File: config.mk
export PLATFORM = asap7
export DESIGN_NAME = defuzzifier_wavg_flat
export DESIGN_NICKNAME = d
export VERILOG_FILES = /design/src/rtl/defuzzifier_wavg_pkg.sv /design/src/rtl/defuzzifier_wavg_if.sv /design/src/rtl/defuzzifier_wavg_chk.sv /design/src/rtl/defuzzifier_wavg_div.sv /design/src/rtl/defuzzifier_wavg.sv /design/src/flat_wrapper.sv
export SDC_FILE = /design/constraint.sdc
export NUM_CORES = 1
export LEC_CHECK = 0
export ABC_AREA = 0
export BUFFER_PORTS_ARGS = -buffer_cell BUFx2_ASAP7_75t_R
export CAP_MARGIN = 15
export CORE_MARGIN = 0.75
export CORE_UTILIZATION = 30
export CORNER = BC
export CTS_CLUSTER_SIZE = 28
export DETAILED_ROUTE_END_ITERATION = 10
export PLACE_DENSITY = 0.52
export SYNTH_ARGS = -nofsm -noshare
export SYNTH_HDL_FRONTEND = slang
export SYNTH_SLANG_ARGS = --single-unit
File: constraint.sdc
# times in ps, capacitances in fF
create_clock -name clk -period 860 [get_ports clk]
set_clock_uncertainty 15 [all_clocks]
set_input_delay 129 -clock clk [delete_from_list [all_inputs] [get_ports clk]]
set_output_delay 129 -clock clk [all_outputs]
set_load 3 [all_outputs]
File: src/rtl/defuzzifier_wavg_pkg.sv
// Shared fuzzy datapath types: membership degrees, crisp values, defuzzifier
// FSM states, and the sign/saturation helper used on the divider result.
package defuzzifier_wavg_pkg;

   typedef logic [15:0]        mu_t;
   typedef logic signed [7:0]  crisp_t;

   typedef enum logic [1:0] {
      IDLE = 2'd0,
      ACC  = 2'd1,
      DIV  = 2'd2,
      DONE = 2'd3
   } defuzz_state_e;

   localparam int Q_BITS = 8;

   // Apply the numerator sign to an unsigned quotient and clip to the crisp
   // range; only a positive 128 can exceed it because |num| <= 128*den.
   function automatic crisp_t apply_sign_sat(input logic neg, input logic [Q_BITS-1:0] q);
      logic [Q_BITS:0] q_ext;
      logic [Q_BITS:0] q_neg;
      crisp_t          res;
      q_ext = {1'b0, q};
      q_neg = 9'd0 - q_ext;
      if (neg) begin
         res = q_neg[7:0];
      end else if (q_ext > 9'd127) begin
         res = 8'sd127;
      end else begin
         res = q_ext[7:0];
      end
      return res;
   endfunction

endpackage

File: src/rtl/defuzzifier_wavg_if.sv
// Rule-vector in / crisp-result out handshake bundle of the defuzzifier.
interface defuzzifier_wavg_if
   import defuzzifier_wavg_pkg::*;
#(
   parameter int N_RULES = 9
);
   logic                   in_valid;
   logic                   in_ready;
   logic [16*N_RULES-1:0]  mu;
   logic [8*N_RULES-1:0]   s;
   logic                   out_valid;
   logic                   out_ready;
   crisp_t                 y;
   logic                   zero_den;

   modport master (
      output in_valid, mu, s, out_ready,
      input  in_ready, out_valid, y, zero_den
   );

   modport slave (
      input  in_valid, mu, s, out_ready,
      output in_ready, out_valid, y, zero_den
   );
endinterface

File: src/rtl/defuzzifier_wavg_chk.sv
// Elaboration-time parameter checks for the defuzzifier accumulators.
module defuzzifier_wavg_chk #(
   parameter int N_RULES = 9,
   parameter int DEN_W   = 20,
   parameter int NUM_W   = 28
) ();

   localparam int LOG_N = (N_RULES > 1) ? $clog2(N_RULES) : 0;

   if (N_RULES < 1 || N_RULES > 16) begin : g_bad_n
      $error("defuzzifier_wavg: N_RULES=%0d outside 1..16", N_RULES);
   end
   if (DEN_W < 16 + LOG_N) begin : g_bad_den
      $error("defuzzifier_wavg: DEN_W=%0d too narrow for N_RULES=%0d", DEN_W, N_RULES);
   end
   if (NUM_W < 24 + LOG_N) begin : g_bad_num
      $error("defuzzifier_wavg: NUM_W=%0d too narrow for N_RULES=%0d", NUM_W, N_RULES);
   end

endmodule

File: src/rtl/defuzzifier_wavg_div.sv
// Iterative restoring divider: one quotient bit per cycle, MSB first.
// done is high during the cycle whose edge resolves the last bit; quotient
// already includes that bit, so the caller can capture it on the same edge.
module seq_div_restoring
   import defuzzifier_wavg_pkg::*;
#(
   parameter int DVD_W = 28,
   parameter int DVS_W = 20
) (
   input  logic              clk,
   input  logic              rst_n,
   input  logic              start,
   input  logic [DVD_W-1:0]  dividend,
   input  logic [DVS_W-1:0]  divisor,
   output logic [Q_BITS-1:0] quotient,
   output logic              done
);

   localparam int K_W  = $clog2(Q_BITS);
   localparam int SH_W = DVS_W + Q_BITS - 1;
   localparam int CW   = ((DVD_W > SH_W) ? DVD_W : SH_W) + 1;

   logic [DVD_W-1:0]  rem_r;
   logic [DVS_W-1:0]  dvs_r;
   logic [Q_BITS-1:0] q_r;
   logic [K_W-1:0]    k_r;
   logic              busy_r;

   logic [CW-1:0]     shifted_s;
   logic [CW-1:0]     rem_ext_s;
   logic [CW-1:0]     diff_s;
   logic              ge_s;
   logic [DVD_W-1:0]  rem_nxt_s;
   logic [Q_BITS-1:0] q_step_s;

   // One trial subtraction of the divisor shifted to the current bit weight.
   always_comb begin
      shifted_s = CW'(dvs_r) << k_r;
      rem_ext_s = CW'(rem_r);
      diff_s    = rem_ext_s - shifted_s;
      ge_s      = (rem_ext_s >= shifted_s);
      rem_nxt_s = rem_r;
      q_step_s  = q_r;
      if (ge_s) begin
         rem_nxt_s = diff_s[DVD_W-1:0];
         q_step_s  = q_r | (Q_BITS'(1) << k_r);
      end else begin
         rem_nxt_s = rem_r;
         q_step_s  = q_r;
      end
   end

   assign quotient = q_step_s;
   assign done     = busy_r && (k_r == K_W'(0));

   // Load operands on start, then retire one quotient bit per cycle.
   always_ff @(posedge clk) begin
      if (!rst_n) begin
         rem_r  <= {DVD_W{1'b0}};
         dvs_r  <= {DVS_W{1'b0}};
         q_r    <= {Q_BITS{1'b0}};
         k_r    <= {K_W{1'b0}};
         busy_r <= 1'b0;
      end else if (start) begin
         rem_r  <= dividend;
         dvs_r  <= divisor;
         q_r    <= {Q_BITS{1'b0}};
         k_r    <= K_W'(Q_BITS - 1);
         busy_r <= 1'b1;
      end else if (busy_r) begin
         rem_r  <= rem_nxt_s;
         q_r    <= q_step_s;
         k_r    <= k_r - K_W'(1);
         busy_r <= (k_r != K_W'(0));
      end else begin
         busy_r <= 1'b0;
      end
   end

endmodule

File: src/rtl/defuzzifier_wavg.sv
// Weighted-average singleton defuzzifier: y = sum(mu_i*s_i) / sum(mu_i).
// One MAC per cycle over the captured rule vector, then an 8-cycle restoring
// divide on |num|; sign, truncation toward zero and saturation applied last.
module defuzzifier_wavg
   import defuzzifier_wavg_pkg::*;
#(
   parameter int N_RULES = 9,
   parameter int DEN_W   = 20,
   parameter int NUM_W   = 28
) (
   input  logic              clk,
   input  logic              rst_n,
   defuzzifier_wavg_if.slave bus
);

   localparam int IDX_W  = (N_RULES > 1) ? $clog2(N_RULES) : 1;
   localparam int PROD_W = 25;

   defuzz_state_e            state_r;
   defuzz_state_e            state_nxt_s;

   mu_t                      mu_r [N_RULES];
   crisp_t                   s_r  [N_RULES];
   logic [IDX_W-1:0]         idx_r;
   logic signed [NUM_W-1:0]  num_r;
   logic [DEN_W-1:0]         den_r;
   logic                     neg_r;
   logic                     den_zero_r;
   logic                     out_valid_r;
   crisp_t                   y_r;
   logic                     zero_den_r;

   logic signed [PROD_W-1:0] mu_ext_s;
   logic signed [PROD_W-1:0] s_ext_s;
   logic signed [PROD_W-1:0] prod_s;
   logic signed [NUM_W-1:0]  num_nxt_s;
   logic [DEN_W-1:0]         den_nxt_s;
   logic [NUM_W-1:0]         num_abs_s;
   logic                     last_acc_s;
   logic                     div_start_s;
   logic                     div_done_s;
   logic [Q_BITS-1:0]        div_q_s;

   defuzzifier_wavg_chk #(
      .N_RULES (N_RULES),
      .DEN_W   (DEN_W),
      .NUM_W   (NUM_W)
   ) u_chk ();

   seq_div_restoring #(
      .DVD_W (NUM_W),
      .DVS_W (DEN_W)
   ) u_div (
      .clk      (clk),
      .rst_n    (rst_n),
      .start    (div_start_s),
      .dividend (num_abs_s),
      .divisor  (den_nxt_s),
      .quotient (div_q_s),
      .done     (div_done_s)
   );

   assign last_acc_s    = (idx_r == IDX_W'(N_RULES - 1));
   assign bus.in_ready  = (state_r == IDLE);
   assign bus.out_valid = out_valid_r;
   assign bus.y         = y_r;
   assign bus.zero_den  = zero_den_r;

   // MAC term for the current rule; the unsigned degree is zero-extended so
   // the product is signed, and |num| feeds the divider on the last term.
   always_comb begin
      mu_ext_s  = $signed({{(PROD_W-16){1'b0}}, mu_r[idx_r]});
      s_ext_s   = PROD_W'(s_r[idx_r]);
      prod_s    = mu_ext_s * s_ext_s;
      num_nxt_s = num_r + NUM_W'(prod_s);
      den_nxt_s = den_r + DEN_W'(mu_r[idx_r]);
      num_abs_s = $unsigned(num_nxt_s);
      if (num_nxt_s[NUM_W-1]) begin
         num_abs_s = $unsigned(-num_nxt_s);
      end else begin
         num_abs_s = $unsigned(num_nxt_s);
      end
   end

   // State register.
   always_ff @(posedge clk) begin
      if (!rst_n) begin
         state_r <= IDLE;
      end else begin
         state_r <= state_nxt_s;
      end
   end

   // Next-state logic and divider start on the final accumulation cycle.
   always_comb begin
      state_nxt_s = state_r;
      div_start_s = 1'b0;
      case (state_r)
         IDLE: begin
            if (bus.in_valid) begin
               state_nxt_s = ACC;
            end else begin
               state_nxt_s = IDLE;
            end
         end
         ACC: begin
            if (last_acc_s) begin
               state_nxt_s = DIV;
               div_start_s = 1'b1;
            end else begin
               state_nxt_s = ACC;
            end
         end
         DIV: begin
            if (div_done_s) begin
               state_nxt_s = DONE;
            end else begin
               state_nxt_s = DIV;
            end
         end
         DONE: begin
            if (bus.out_ready) begin
               state_nxt_s = IDLE;
            end else begin
               state_nxt_s = DONE;
            end
         end
         default: begin
            state_nxt_s = IDLE;
         end
      endcase
   end

   // Capture, accumulation and result registers; results hold after accept.
   always_ff @(posedge clk) begin
      if (!rst_n) begin
         for (int i = 0; i < N_RULES; i++) begin
            mu_r[i] <= 16'd0;
            s_r[i]  <= 8'sd0;
         end
         idx_r       <= {IDX_W{1'b0}};
         num_r       <= {NUM_W{1'b0}};
         den_r       <= {DEN_W{1'b0}};
         neg_r       <= 1'b0;
         den_zero_r  <= 1'b0;
         out_valid_r <= 1'b0;
         y_r         <= 8'sd0;
         zero_den_r  <= 1'b0;
      end else begin
         case (state_r)
            IDLE: begin
               if (bus.in_valid) begin
                  for (int i = 0; i < N_RULES; i++) begin
                     mu_r[i] <= bus.mu[16*i +: 16];
                     s_r[i]  <= bus.s[8*i +: 8];
                  end
                  idx_r <= {IDX_W{1'b0}};
                  num_r <= {NUM_W{1'b0}};
                  den_r <= {DEN_W{1'b0}};
               end
            end
            ACC: begin
               num_r <= num_nxt_s;
               den_r <= den_nxt_s;
               idx_r <= idx_r + IDX_W'(1);
               if (last_acc_s) begin
                  neg_r      <= num_nxt_s[NUM_W-1];
                  den_zero_r <= (den_nxt_s == {DEN_W{1'b0}});
               end
            end
            DIV: begin
               if (div_done_s) begin
                  out_valid_r <= 1'b1;
                  zero_den_r  <= den_zero_r;
                  if (den_zero_r) begin
                     y_r <= 8'sd0;
                  end else begin
                     y_r <= apply_sign_sat(neg_r, div_q_s);
                  end
               end
            end
            DONE: begin
               if (bus.out_ready) begin
                  out_valid_r <= 1'b0;
               end
            end
            default: begin
               out_valid_r <= 1'b0;
            end
         endcase
      end
   end

endmodule

File: src/flat_wrapper.sv
// flat-port wrapper written by rule: the top's interface ports become plain ports
module defuzzifier_wavg_flat import defuzzifier_wavg_pkg::*;
#(
   parameter int N_RULES = 9,
   parameter int DEN_W   = 20,
   parameter int NUM_W   = 28
)
  (clk, rst_n, bus_in_valid, bus_mu, bus_s, bus_out_ready, bus_in_ready, bus_out_valid, bus_y, bus_zero_den);
  defuzzifier_wavg_if #(.N_RULES(N_RULES)) bus_i ();
  input  logic clk;
  input  logic rst_n;
  input wire logic [$bits(bus_i.in_valid)-1:0] bus_in_valid;
  input wire logic [$bits(bus_i.mu)-1:0] bus_mu;
  input wire logic [$bits(bus_i.s)-1:0] bus_s;
  input wire logic [$bits(bus_i.out_ready)-1:0] bus_out_ready;
  output wire logic [$bits(bus_i.in_ready)-1:0] bus_in_ready;
  output wire logic [$bits(bus_i.out_valid)-1:0] bus_out_valid;
  output wire logic [$bits(bus_i.y)-1:0] bus_y;
  output wire logic [$bits(bus_i.zero_den)-1:0] bus_zero_den;
  assign bus_i.in_valid = bus_in_valid;
  assign bus_i.mu = bus_mu;
  assign bus_i.s = bus_s;
  assign bus_i.out_ready = bus_out_ready;
  assign bus_in_ready = bus_i.in_ready;
  assign bus_out_valid = bus_i.out_valid;
  assign bus_y = bus_i.y;
  assign bus_zero_den = bus_i.zero_den;
  defuzzifier_wavg #(.N_RULES(N_RULES), .DEN_W(DEN_W), .NUM_W(NUM_W)) u_core (.clk(clk), .rst_n(rst_n), .bus(bus_i));
endmodule
==> results.sh, run 1 <==
export IMPL_min_period_over_period_pct=96.9
export IMPL_syn_area_um2=351
export IMPL_synth_comb_area_leader="compound AO/OA/AOI/OAI gates"
export IMPL_synthSimpleGateAreaFrac_pct=18.4
export IMPL_crit_path_end_kind="flip-flop"
export IMPL_worstPathMaxFanout=9
export IMPL_ir_worst_vdd_uv=2160
export IMPL_wl_mm=8.49
export IMPL_critPathKind="flip-flop to flip-flop"
export IMPL_fp_row_count=126
export IMPL_ys_ff_latch=346
export IMPL_slew_viol_final=0
export IMPL_status="finished, final reports clean"
export IMPL_holdCritPathClass="flip-flop to flip-flop"
export IMPL_ctsHoldBuffers=0
export IMPL_synthDominantCellAreaShare_pct=28.7
export IMPL_cts_made_buffers=22
export IMPL_drive_above_1_share_pct=40.0
export IMPL_area_growth_pct=10.8
export IMPL_clk_pin_slew_ps=14
export IMPL_io_pins=231
export IMPL_wl_per_cell_um=2.54
export IMPL_clockBufferDepth=3
export IMPL_reg2regPathDepth=35
export IMPL_tightest_slew_ps=230
export IMPL_synth_xor_area_share_pct=8.94
export IMPL_fin_util_pct=33.5
export IMPL_grt_pass1_vias=22200
export IMPL_initial_core_util_pct=30.2
export IMPL_clock_latency_ps=81
export IMPL_grtUsageTotal_pct=7.75
export IMPL_ys_seq_area_share_pct=28.7
export IMPL_route_vias_total=24700
export IMPL_crit_arrival_ps=881
export IMPL_clock_root_buffer="BUFx8"
export IMPL_cap_viol_max_count=0
export IMPL_yosysWarningCount=15
export IMPL_period_minus_slack_ps=833
export IMPL_drt_iter0_drc=598
export IMPL_synth_area_leaders="DFFHQNx1 29%, AO22x1 8.3%, FAx1 6.4%"
export IMPL_core_area_um2=1160
export IMPL_postSynth_asyncResetShare_pct=0
export IMPL_die_width_um=35.7
export IMPL_grt_overflow=0
export IMPL_syn_nets=3132
export IMPL_cts_sinks=346
export IMPL_gp_congestion=0.561
export IMPL_die_h_um=35.7
export IMPL_cpMostUsedCell="FAx1"
export IMPL_hold_viol_final=0
export IMPL_ant_nets=0
export IMPL_min_path_cells=1
export IMPL_setup_violations=0
export IMPL_htree_levels=1
export IMPL_cp_data_required_time_ps=907
export IMPL_whs_ps=26.3
export IMPL_dp_final_hpwl_mm=6.50
export IMPL_leakage_nw=276
export IMPL_port_buffers=230
export IMPL_die_area_um2=1280
export IMPL_diodes=0
export IMPL_synth_top_area_cell="DFFHQNx1"
export IMPL_synth_compound_area_share_pct=26.2
export IMPL_synthAdderAreaFrac_pct=8.07
export IMPL_power_density_nw_per_um2=5080
export IMPL_route_detailed_drc=0
export IMPL_synth_top_flop_cell="DFFHQNx1"
export IMPL_grt_pass1_wl_mm=12.7
export IMPL_syn_inst=2802
export IMPL_grt_max_degree=185
export IMPL_post_synth_top_count_cell="INVx1"
export IMPL_synth_avg_cell_area_um2=0.125
export IMPL_synth_commonest_cells="438 x INVx1, 346 x DFFHQNx1, 223 x AO22x1"
export IMPL_dr_pass1_iters=4
export IMPL_final_net_count=3339
export IMPL_relSlewSlack_pct=28.2
export IMPL_cts_tree="built"
export IMPL_cpMaxStageDelayCell="DFFHQNx3"
export IMPL_fmax_ghz=1.20
export IMPL_viasPerCell=7.40
export IMPL_cpPeakStageDelay_ps=54
export IMPL_worst_setup_path_start_kind="flip-flop"
export IMPL_synth_cell_types=46
-- sequential cells by signal, indices dropped and copies added, names as in the netlist, named ones only --
register and cells:
u_core.den_r 20, u_core.u_div.q_r 8, u_core.idx_r 4, u_core.u_div.busy_r 1, u_core.num_r 28, u_core.bus.zero_den 1, u_core.neg_r 1, u_core.bus.y 8
u_core.u_div.k_r 3, u_core.state_r 2, u_core.u_div.dvs_r 20, u_core.bus.out_valid 1, u_core.s_r 72, u_core.den_zero_r 1, u_core.mu_r 144, u_core.u_div.rem_r 28
-- logic make-up (layout without fill, tap and decap cells) --
kind of cell | Yosys count | count (layout)
fa+ha+maj | 155 | 155
simple gates | 716 | 716
flops | 346 | 346
xor+xnor | 195 | 195
compound gates | 758 | 759
buf+inv | 632 | 853
-- critical path, delay by kind of cell, from the launching register on --
family                   cells  cell delay, ps
flip-flops                   1              54
AO/OA/AOI/OAI               12             265
XOR/XNOR                     1              25
adder cells (fa/ha/maj)      6             180
AND/OR/NAND/NOR              6              98
buffers and inverters       10             169
-- layout make-up --
cell class	count	area, µm²
inverter	442	19.4
timing repair buffer	372	32.5
multi-input combinational	1825	217
fill	5541	774
sequential	346	101
tap	316	9.21
clock buffer	30	8.38
clock inverter	9	1.76
-- power by group --
group          switching, mW  internal (mW)
combinational          0.374          0.389
clock                  0.252          0.288
sequential            0.0213          0.651
-- cells in the final DEF (no fill, tap or decap), types with 6 or more instances in the layout --
cell type  instances
AND2x2           186
AND3x1            55
AND4x1             9
AO21x1            90
AO221x1            8
AO22x1           223
AO32x1            38
AO32x2            10
AOI211x1          12
AOI21x1           20
AOI22x1            8
BUFx12f            8
BUFx16f           21
BUFx2            231
BUFx3            103
BUFx4f            11
BUFx6f            20
DFFHQNx1         345
FAx1             110
INVx1            437
MAJx2             45
NAND2x1          213
NOR2x1            62
OA211x2          183
OA21x2            89
OA22x2             6
OA31x2             7
OAI21x1           15
OAI22x1           30
OR2x2             52
OR3x1            104
OR4x1              8
XNOR2x1            7
XNOR2x2          131
XOR2x2            55
-- layer usage --
metal / vias up / track usage (%) / wire, µm
M7: - / 0 / 0
M6: 0 / 0 / 0
M5: 0 / 0.696 / 109
M4: 120 / 1.73 / 535
M3: 991 / 15.4 / 4080
M2: 14000 / 19.7 / 3760
M1: 9612 / - / -
-- stage by stage --
step	setup TNS, ps	instances	power, mW	cell area (µm²)	worst slack, ps
6_report	0	3340	1.98	389	26.6
5_1_grt	-7.64	3340	2.04	389	-3.66
4_1_cts	0	3282	1.95	381	0.0204
3_5_place_dp	-39.9	3241	1.42	371	-8.87
3_3_place_gp	-2.04	3241	1.42	371	-2.04
2_1_floorplan	0	2802	1.32	352	0.933
-- what timing repair did --
action | CTS | global route
pin swaps | 6 | 56
endpoints found under the setup margin | 18 | 27
gates resized for setup | 2 | 59
gates cloned | 0 | 7
setup buffers | 2 | 49
endpoints found under the hold margin | 0 | 0
-- final timing paths --
kind	end	slack [ps]	from
max reg2reg	u_core.u_div.rem_r[1]	27	flip-flop
min	u_core.u_div.q_r[3]	26	u_core.u_div.q_r[3]
min reg2reg	u_core.u_div.q_r[3]	26	u_core.u_div.q_r[3]
max	u_core.u_div.rem_r[1]	27	flip-flop
Note: power is estimated with default switching activity, not from simulation.
==> run 2, diff against run 1 <==
Settings changed: CORE_MARGIN 0.75 to 1.2, SYNTH_HIERARCHICAL set to 1, SYNTH_MINIMUM_KEEP_SIZE set to 0.
==> run 2 against run 1 <==
Compared with the run above: power increased by 42%; routed wire length increased by 17%; largest cell class unchanged; fmax decreased by 1.5%; register-to-register slack got worse by 13 ps; critical endpoint is now u_core/u_div/rem_r[25].
==> results.sh, run 2 <==
export IMPL_largest_reg_flops=144
export IMPL_tightest_slew_ps=179
export IMPL_port_buffers=230
export IMPL_wl_per_cell_um=2.76
export IMPL_grt_pass1_vias=24500
export IMPL_ys_ff_latch=346
export IMPL_synth_commonest_cells="464 x INVx1, 346 x DFFHQNx1, 230 x AO22x1, 230 x NAND2x1, 219 x AND2x2"
export IMPL_cpPeakStageDelay_ps=55
export IMPL_synth_area_leaders="DFFHQNx1 27%, AO22x1 8.0%, FAx1 5.9%"
export IMPL_period_minus_slack_ps=846
export IMPL_syn_inst=3054
export IMPL_yosysWarningCount=48
export IMPL_synthDominantCellAreaShare_pct=26.6
export IMPL_drt_iter0_drc=764
export IMPL_gp_congestion=0.580
export IMPL_pwr_share_seq_pct=24.9
export IMPL_cpMostUsedCell="FAx1"
export IMPL_largest_register="u_core/mu_r"
export IMPL_core_area_um2=1250
export IMPL_setup_violations=0
export IMPL_die_width_um=37.9
export IMPL_cap_viol_max_count=0
export IMPL_grtUsageTotal_pct=8.01
export IMPL_grt_max_degree=161
export IMPL_sw_frac_of_total_pct=37.0
export IMPL_power_frac_comb_pct=54.0
export IMPL_cpMaxStageDelayCell="DFFHQNx3"
export IMPL_initial_core_util_pct=30.2
export IMPL_synth_avg_cell_area_um2=0.124
export IMPL_grt_overflow=0
export IMPL_ant_nets=0
export IMPL_synth_top_area_cell="DFFHQNx1"
export IMPL_area_growth_pct=9.63
export IMPL_htree_levels=1
export IMPL_wl_mm=9.95
export IMPL_postSynth_asyncResetShare_pct=0
export IMPL_dr_pass1_iters=4
export IMPL_ys_seq_area_share_pct=26.6
export IMPL_cts_tree="built"
export IMPL_power_density_nw_per_um2=6740
export IMPL_drive_above_1_share_pct=36.9
export IMPL_fp_row_count=131
export IMPL_dp_cells=3528
export IMPL_cts_made_buffers=21
export IMPL_grt_pass1_wl_mm=14.6
export IMPL_critPathKind="flip-flop to flip-flop"
export IMPL_diodes=0
export IMPL_fill_cells=5896
export IMPL_worst_setup_path_start_kind="flip-flop"
export IMPL_clock_root_buffer="BUFx8"
export IMPL_die_area_um2=1440
export IMPL_cp_data_required_time_ps=903
export IMPL_status="finished, final reports clean"
export IMPL_p_clk_share_pct=21.1
export IMPL_top_regs="u_core/mu_r (144), u_core/s_r (72)"
export IMPL_route_detailed_drc=0
export IMPL_clk_pin_slew_ps=17
export IMPL_layout_commonest_cell="INVx1"
export IMPL_final_cell_count_no_fill=3605
export IMPL_p_int_mw=1.76
export IMPL_synth_cell_types=53
export IMPL_relSlewSlack_pct=44.1
export IMPL_cts_sinks=346
export IMPL_syn_area_um2=379
export IMPL_clock_latency_ps=76
export IMPL_holdCritPathClass="flip-flop to flip-flop"
export IMPL_final_net_count=3592
export IMPL_p_sw_mw=1.04
export IMPL_clockBufferDepth=3
export IMPL_route_vias_total=27700
export IMPL_final_cell_mix="464 x INVx1, 344 x DFFHQNx1, 232 x BUFx2"
export IMPL_crit_arrival_ps=889
export IMPL_synth_top_flop_cell="DFFHQNx1"
export IMPL_min_period_over_period_pct=98.4
export IMPL_syn_nets=3384
export IMPL_viasPerCell=7.69
export IMPL_leakage_nw=291
export IMPL_fmax_ghz=1.18
export IMPL_worstPathMaxFanout=37
export IMPL_hold_viol_final=0
export IMPL_setup_tns_final_ps=0
export IMPL_dp_final_hpwl_mm=7.80
export IMPL_post_synth_top_count_cell="INVx1"
export IMPL_crit_path_end_kind="flip-flop"
export IMPL_slew_viol_final=0
export IMPL_io_pins=231
export IMPL_ir_worst_vdd_uv=3940
export IMPL_die_h_um=37.9
[run 2: path summary, 6_finish.rpt]
check                                               to           startpoint  slack (ps)  depth (start not counted)
worst max register to register  u_core/u_div/rem_r[25]            flip-flop          14                         32
worst min register to register     u_core/u_div/q_r[3]  u_core/u_div/q_r[3]          23                          1
worst min-delay path               u_core/u_div/q_r[3]  u_core/u_div/q_r[3]          23                          1
worst max-delay path            u_core/u_div/rem_r[25]            flip-flop          14                         32
[run 2: what timing repair did]
action	in CTS	in global routing
endpoints found under the setup margin	27	25
pin swaps	4	25
hold buffers	0	0
setup buffers	8	29
gates resized for setup	0	16
[run 2: per-stage QoR]
stage	hold WS, ps	power [mW]	utilization (%)	area (µm²)	worst slack (ps)
after floorplan	22.0	1.99	-	380	-2.34
after global placement	22.7	2.15	31.8	399	-49.0
after detailed placement	23.2	2.16	31.8	399	-50.9
after CTS	23.4	2.75	32.8	411	5.66
after global routing	24.5	2.89	33.1	415	-0.378
final	23.3	2.80	33.1	415	13.6
[run 2: kinds of logic (layout without fill, tap and decap cells)]
kind of cell	Yosys count	in the layout	share of synthesized area, %
compound gates	876	876	28.2
xor+xnor	182	182	7.76
fa+ha+maj	147	147	7.21
buf+inv	666	889	9.86
flops	346	346	26.6
simple gates	837	837	20.4
[run 2: worst max-delay path: cells and delay by family (launching register included)]
kind                       cells  cell delay (ps)
xor gates and xnor gates       3               73
AOI/OAI and AO/OA              8              170
buffers and inverters          6              106
adders and majority gates      5              152
DFF                            1               55
and+or+nand+nor               10              225
[run 2: per-layer routing]
metal	global-route usage [%]	up-vias	wire (µm)
M4	2.07	124	691
M7	0	-	0
M2	19.4	15800	4220
M1	-	10600	-
M5	0.751	2	114
M3	16.5	1177	4910
M6	0	0	1
[run 2: cell type report]
cell class              count  area, µm²  share of cell area [%]
multi-input cells        2042        241                    58.1
flip-flops and latches    346        101                    24.3
repair buffers            382       31.8                    7.65
inverters                 469       20.6                    4.97
clock buffers              32       9.86                    2.37
well taps                 328       9.56                    2.30
clock inverters             6       1.41                   0.341
[run 2: power by group through the flow]
stage | Sequential, mW | Combinational [mW] | Clock, mW
5_1_grt | 0.699 | 1.58 | 0.612
4_1_cts | 0.698 | 1.46 | 0.595
2_1_floorplan | 0.710 | 1.28 | 0
6_report | 0.697 | 1.51 | 0.590
3_5_place_dp | 0.718 | 1.44 | 0
3_3_place_gp | 0.718 | 1.44 | 0
==> run 3, diff against run 2 <==
Settings changed: CORE_ASPECT_RATIO set to 1.75.
==> run 3 against run 2 <==
Compared with the run above: global-route usage is essentially flat; register-to-register slack gained 10 ps; sequential power about the same; sequential cell count is the same; die area rose by 0.47%; design area grew 1.0%; largest power group unchanged; combinational power about the same; via count down 1.5%; sequential share of layout area shrank 0.25 points; count of clock-buffer cells in the layout fell by 8; worst hold slack about the same.
==> results.sh, run 3 (same netlist as run 2, synthesis figures left out) <==
export IMPL_status="finished, final reports clean"
export IMPL_pwr_share_seq_pct=25.1
export IMPL_clock_latency_ps=68
export IMPL_route_detailed_drc=0
export IMPL_fp_row_count=173
export IMPL_die_h_um=49.4
export IMPL_final_cell_mix="464 x INVx1, 344 x DFFHQNx1, 231 x BUFx2"
export IMPL_drt_iter0_drc=516
export IMPL_cpMostUsedCell="FAx1"
export IMPL_clockBufferDepth=3
export IMPL_wl_per_cell_um=2.68
export IMPL_gp_congestion=0.560
export IMPL_io_pins=231
export IMPL_power_frac_comb_pct=55.5
export IMPL_dp_final_hpwl_mm=7.97
export IMPL_r2r_slack_ps=24
export IMPL_core_area_um2=1250
export IMPL_viasPerCell=7.37
export IMPL_grtUsageTotal_pct=8.02
export IMPL_setup_ws_ps=23.6
export IMPL_top_regs="u_core/mu_r (144), u_core/s_r (72)"
export IMPL_clock_root_buffer="BUFx16f"
export IMPL_p_int_mw=1.74
export IMPL_clk_pin_slew_ps=15
export IMPL_hold_viol_final=0
export IMPL_dr_wl_m4_um=479
export IMPL_die_width_um=29.3
export IMPL_largest_register="u_core/mu_r"
export IMPL_grt_max_degree=118
export IMPL_grt_pass1_wl_mm=14.6
export IMPL_layout_commonest_cell="INVx1"
export IMPL_power_density_nw_per_um2=6620
export IMPL_die_area_um2=1450
export IMPL_crit_end="u_core/u_div/rem_r[5]"
export IMPL_m2Wirelength_mm=3.40
export IMPL_grt_pass1_vias=25400
export IMPL_port_buffers=230
export IMPL_whs_ps=23.2
export IMPL_fin_util_pct=33.5
export IMPL_setup_violations=0
export IMPL_slew_viol_final=0
export IMPL_cpPeakStageDelay_ps=67
export IMPL_ant_nets=0
export IMPL_min_period_over_period_pct=97.3
export IMPL_area_growth_pct=10.8
export IMPL_fmax_ghz=1.20
export IMPL_min_delay_start="u_core/u_div/q_r[6]"
export IMPL_critPathKind="flip-flop to flip-flop"
export IMPL_crit_arrival_ps=880
export IMPL_reg2regPathDepth=32
export IMPL_grt_overflow=0
export IMPL_worst_setup_path_start_kind="flip-flop"
export IMPL_tightest_slew_ps=287
export IMPL_cp_data_required_time_ps=903
export IMPL_pre_cts_ws_ps=-33.2
export IMPL_sw_frac_of_total_pct=37.3
export IMPL_power_total_mw=2.78
export IMPL_worstPathMaxFanout=28
export IMPL_p_sw_mw=1.04
export IMPL_diodes=0
export IMPL_cpMaxStageDelayCell="FAx1"
export IMPL_m3WireLength_mm=5.87
export IMPL_cap_viol_max_count=0
export IMPL_htree_levels=1
export IMPL_wl_mm=9.93
export IMPL_cts_sinks=346
export IMPL_largest_reg_flops=144
export IMPL_cts_made_buffers=19
export IMPL_ir_worst_vdd_uv=2820
export IMPL_relSlewSlack_pct=10.4
export IMPL_route_vias_total=27300
export IMPL_final_area_um2=420
export IMPL_leakage_nw=294
export IMPL_period_minus_slack_ps=836
export IMPL_rsz0062_at_grt="yes"
export IMPL_cts_tree="built"
export IMPL_p_clk_share_pct=19.5
export IMPL_drive_above_1_share_pct=37.2
export IMPL_initial_core_util_pct=30.3
export IMPL_ctsHoldBuffers=0
export IMPL_dr_pass1_iters=6
export IMPL_final_net_count=3591
export IMPL_place_area_um2=403
export IMPL_holdCritPathClass="flip-flop to flip-flop"
export IMPL_crit_path_end_kind="flip-flop"
export IMPL_worstReg2RegEnd="u_core/u_div/rem_r[5]"
==> run 3: changes by cell type in the layout (fill, tap and decap cells not counted), moves of 6 or more <==
cell / previous run / this run
BUFx3: 131 / 110
BUFx16f: 20 / 3
BUFx6f: 15 / 29
BUFx24: 7 / 16
NAND2x1: 229 / 221
NAND2x2: 1 / 9
BUFx12f: 1 / 7
BUFx4f: 3 / 9
==> run 3: worst max-delay path, delay by kind of cell (launching register included) <==
kind | cells | cell delay, ps
AO/OA/AOI/OAI | 14 | 274
XOR/XNOR | 3 | 58
adder cells (fa/ha/maj) | 4 | 200
buffers and inverters | 7 | 133
flip-flops | 1 | 56
AND/OR/NAND/NOR | 4 | 65
==> run 3: area by class of cell <==
| class | count | area [µm²] |
|---|---|---|
| clock buffer | 24 | 8.50 |
| clock inverter | 8 | 1.78 |
| fill | 6114 | 831 |
| inverter | 469 | 20.6 |
| multi-input combinational | 2042 | 242 |
| sequential | 346 | 101 |
| tap | 433 | 12.6 |
| timing repair buffer | 383 | 33.4 |
==> run 3: worst min-delay path by stage <==
| stage | slack, ps | endpoint | cells after the start |
|---|---|---|---|
| floorplan | 22 | u_core/u_div/q_r[2] | 1 |
| global placement | 23 | u_core/u_div/q_r[0] | 1 |
| detailed placement | 23 | u_core/u_div/q_r[4] | 1 |
| CTS | 23 | u_core/u_div/q_r[4] | 1 |
| global route | 25 | u_core/u_div/q_r[1] | 1 |
| finish | 23 | u_core/u_div/q_r[6] | 1 |
==> run 3: layer usage <==
metal / GRT usage (%) / vias up / part of all wire [%]
M1: - / 10600 / -
M2: 15.3 / 15600 / 34
M3: 20.2 / 970 / 59
M4: 1.36 / 123 / 4.8
M5: 1.10 / 2 / 1.9
M6: 0 / 0 / 0
M7: 0 / - / 0
==> run 3: through the flow <==
step	std cells	setup TNS (ps)
6_report	3705	0
5_1_grt	3705	-0.195
4_1_cts	3677	0
3_5_place_dp	3632	-505
3_3_place_gp	3632	-455
2_1_floorplan	3054	-4.15
==> run 3: timing repair <==
action / 4_1_cts / 5_1_grt
pin swaps: 21 / 50
gates cloned: 1 / 0
endpoints found under the hold margin: 0 / 0
setup buffers: 15 / 32
resized for setup: 18 / 35
endpoints found under the setup margin: 27 / 25
==> run 3: power groups by stage <==
stage / clock network (mW) / logic, mW / registers [mW]
floorplan: 0 / 1.28 / 0.710
global placement: 0 / 1.49 / 0.717
detailed placement: 0 / 1.50 / 0.717
CTS: 0.548 / 1.52 / 0.697
global route: 0.563 / 1.61 / 0.697
finish: 0.541 / 1.54 / 0.696
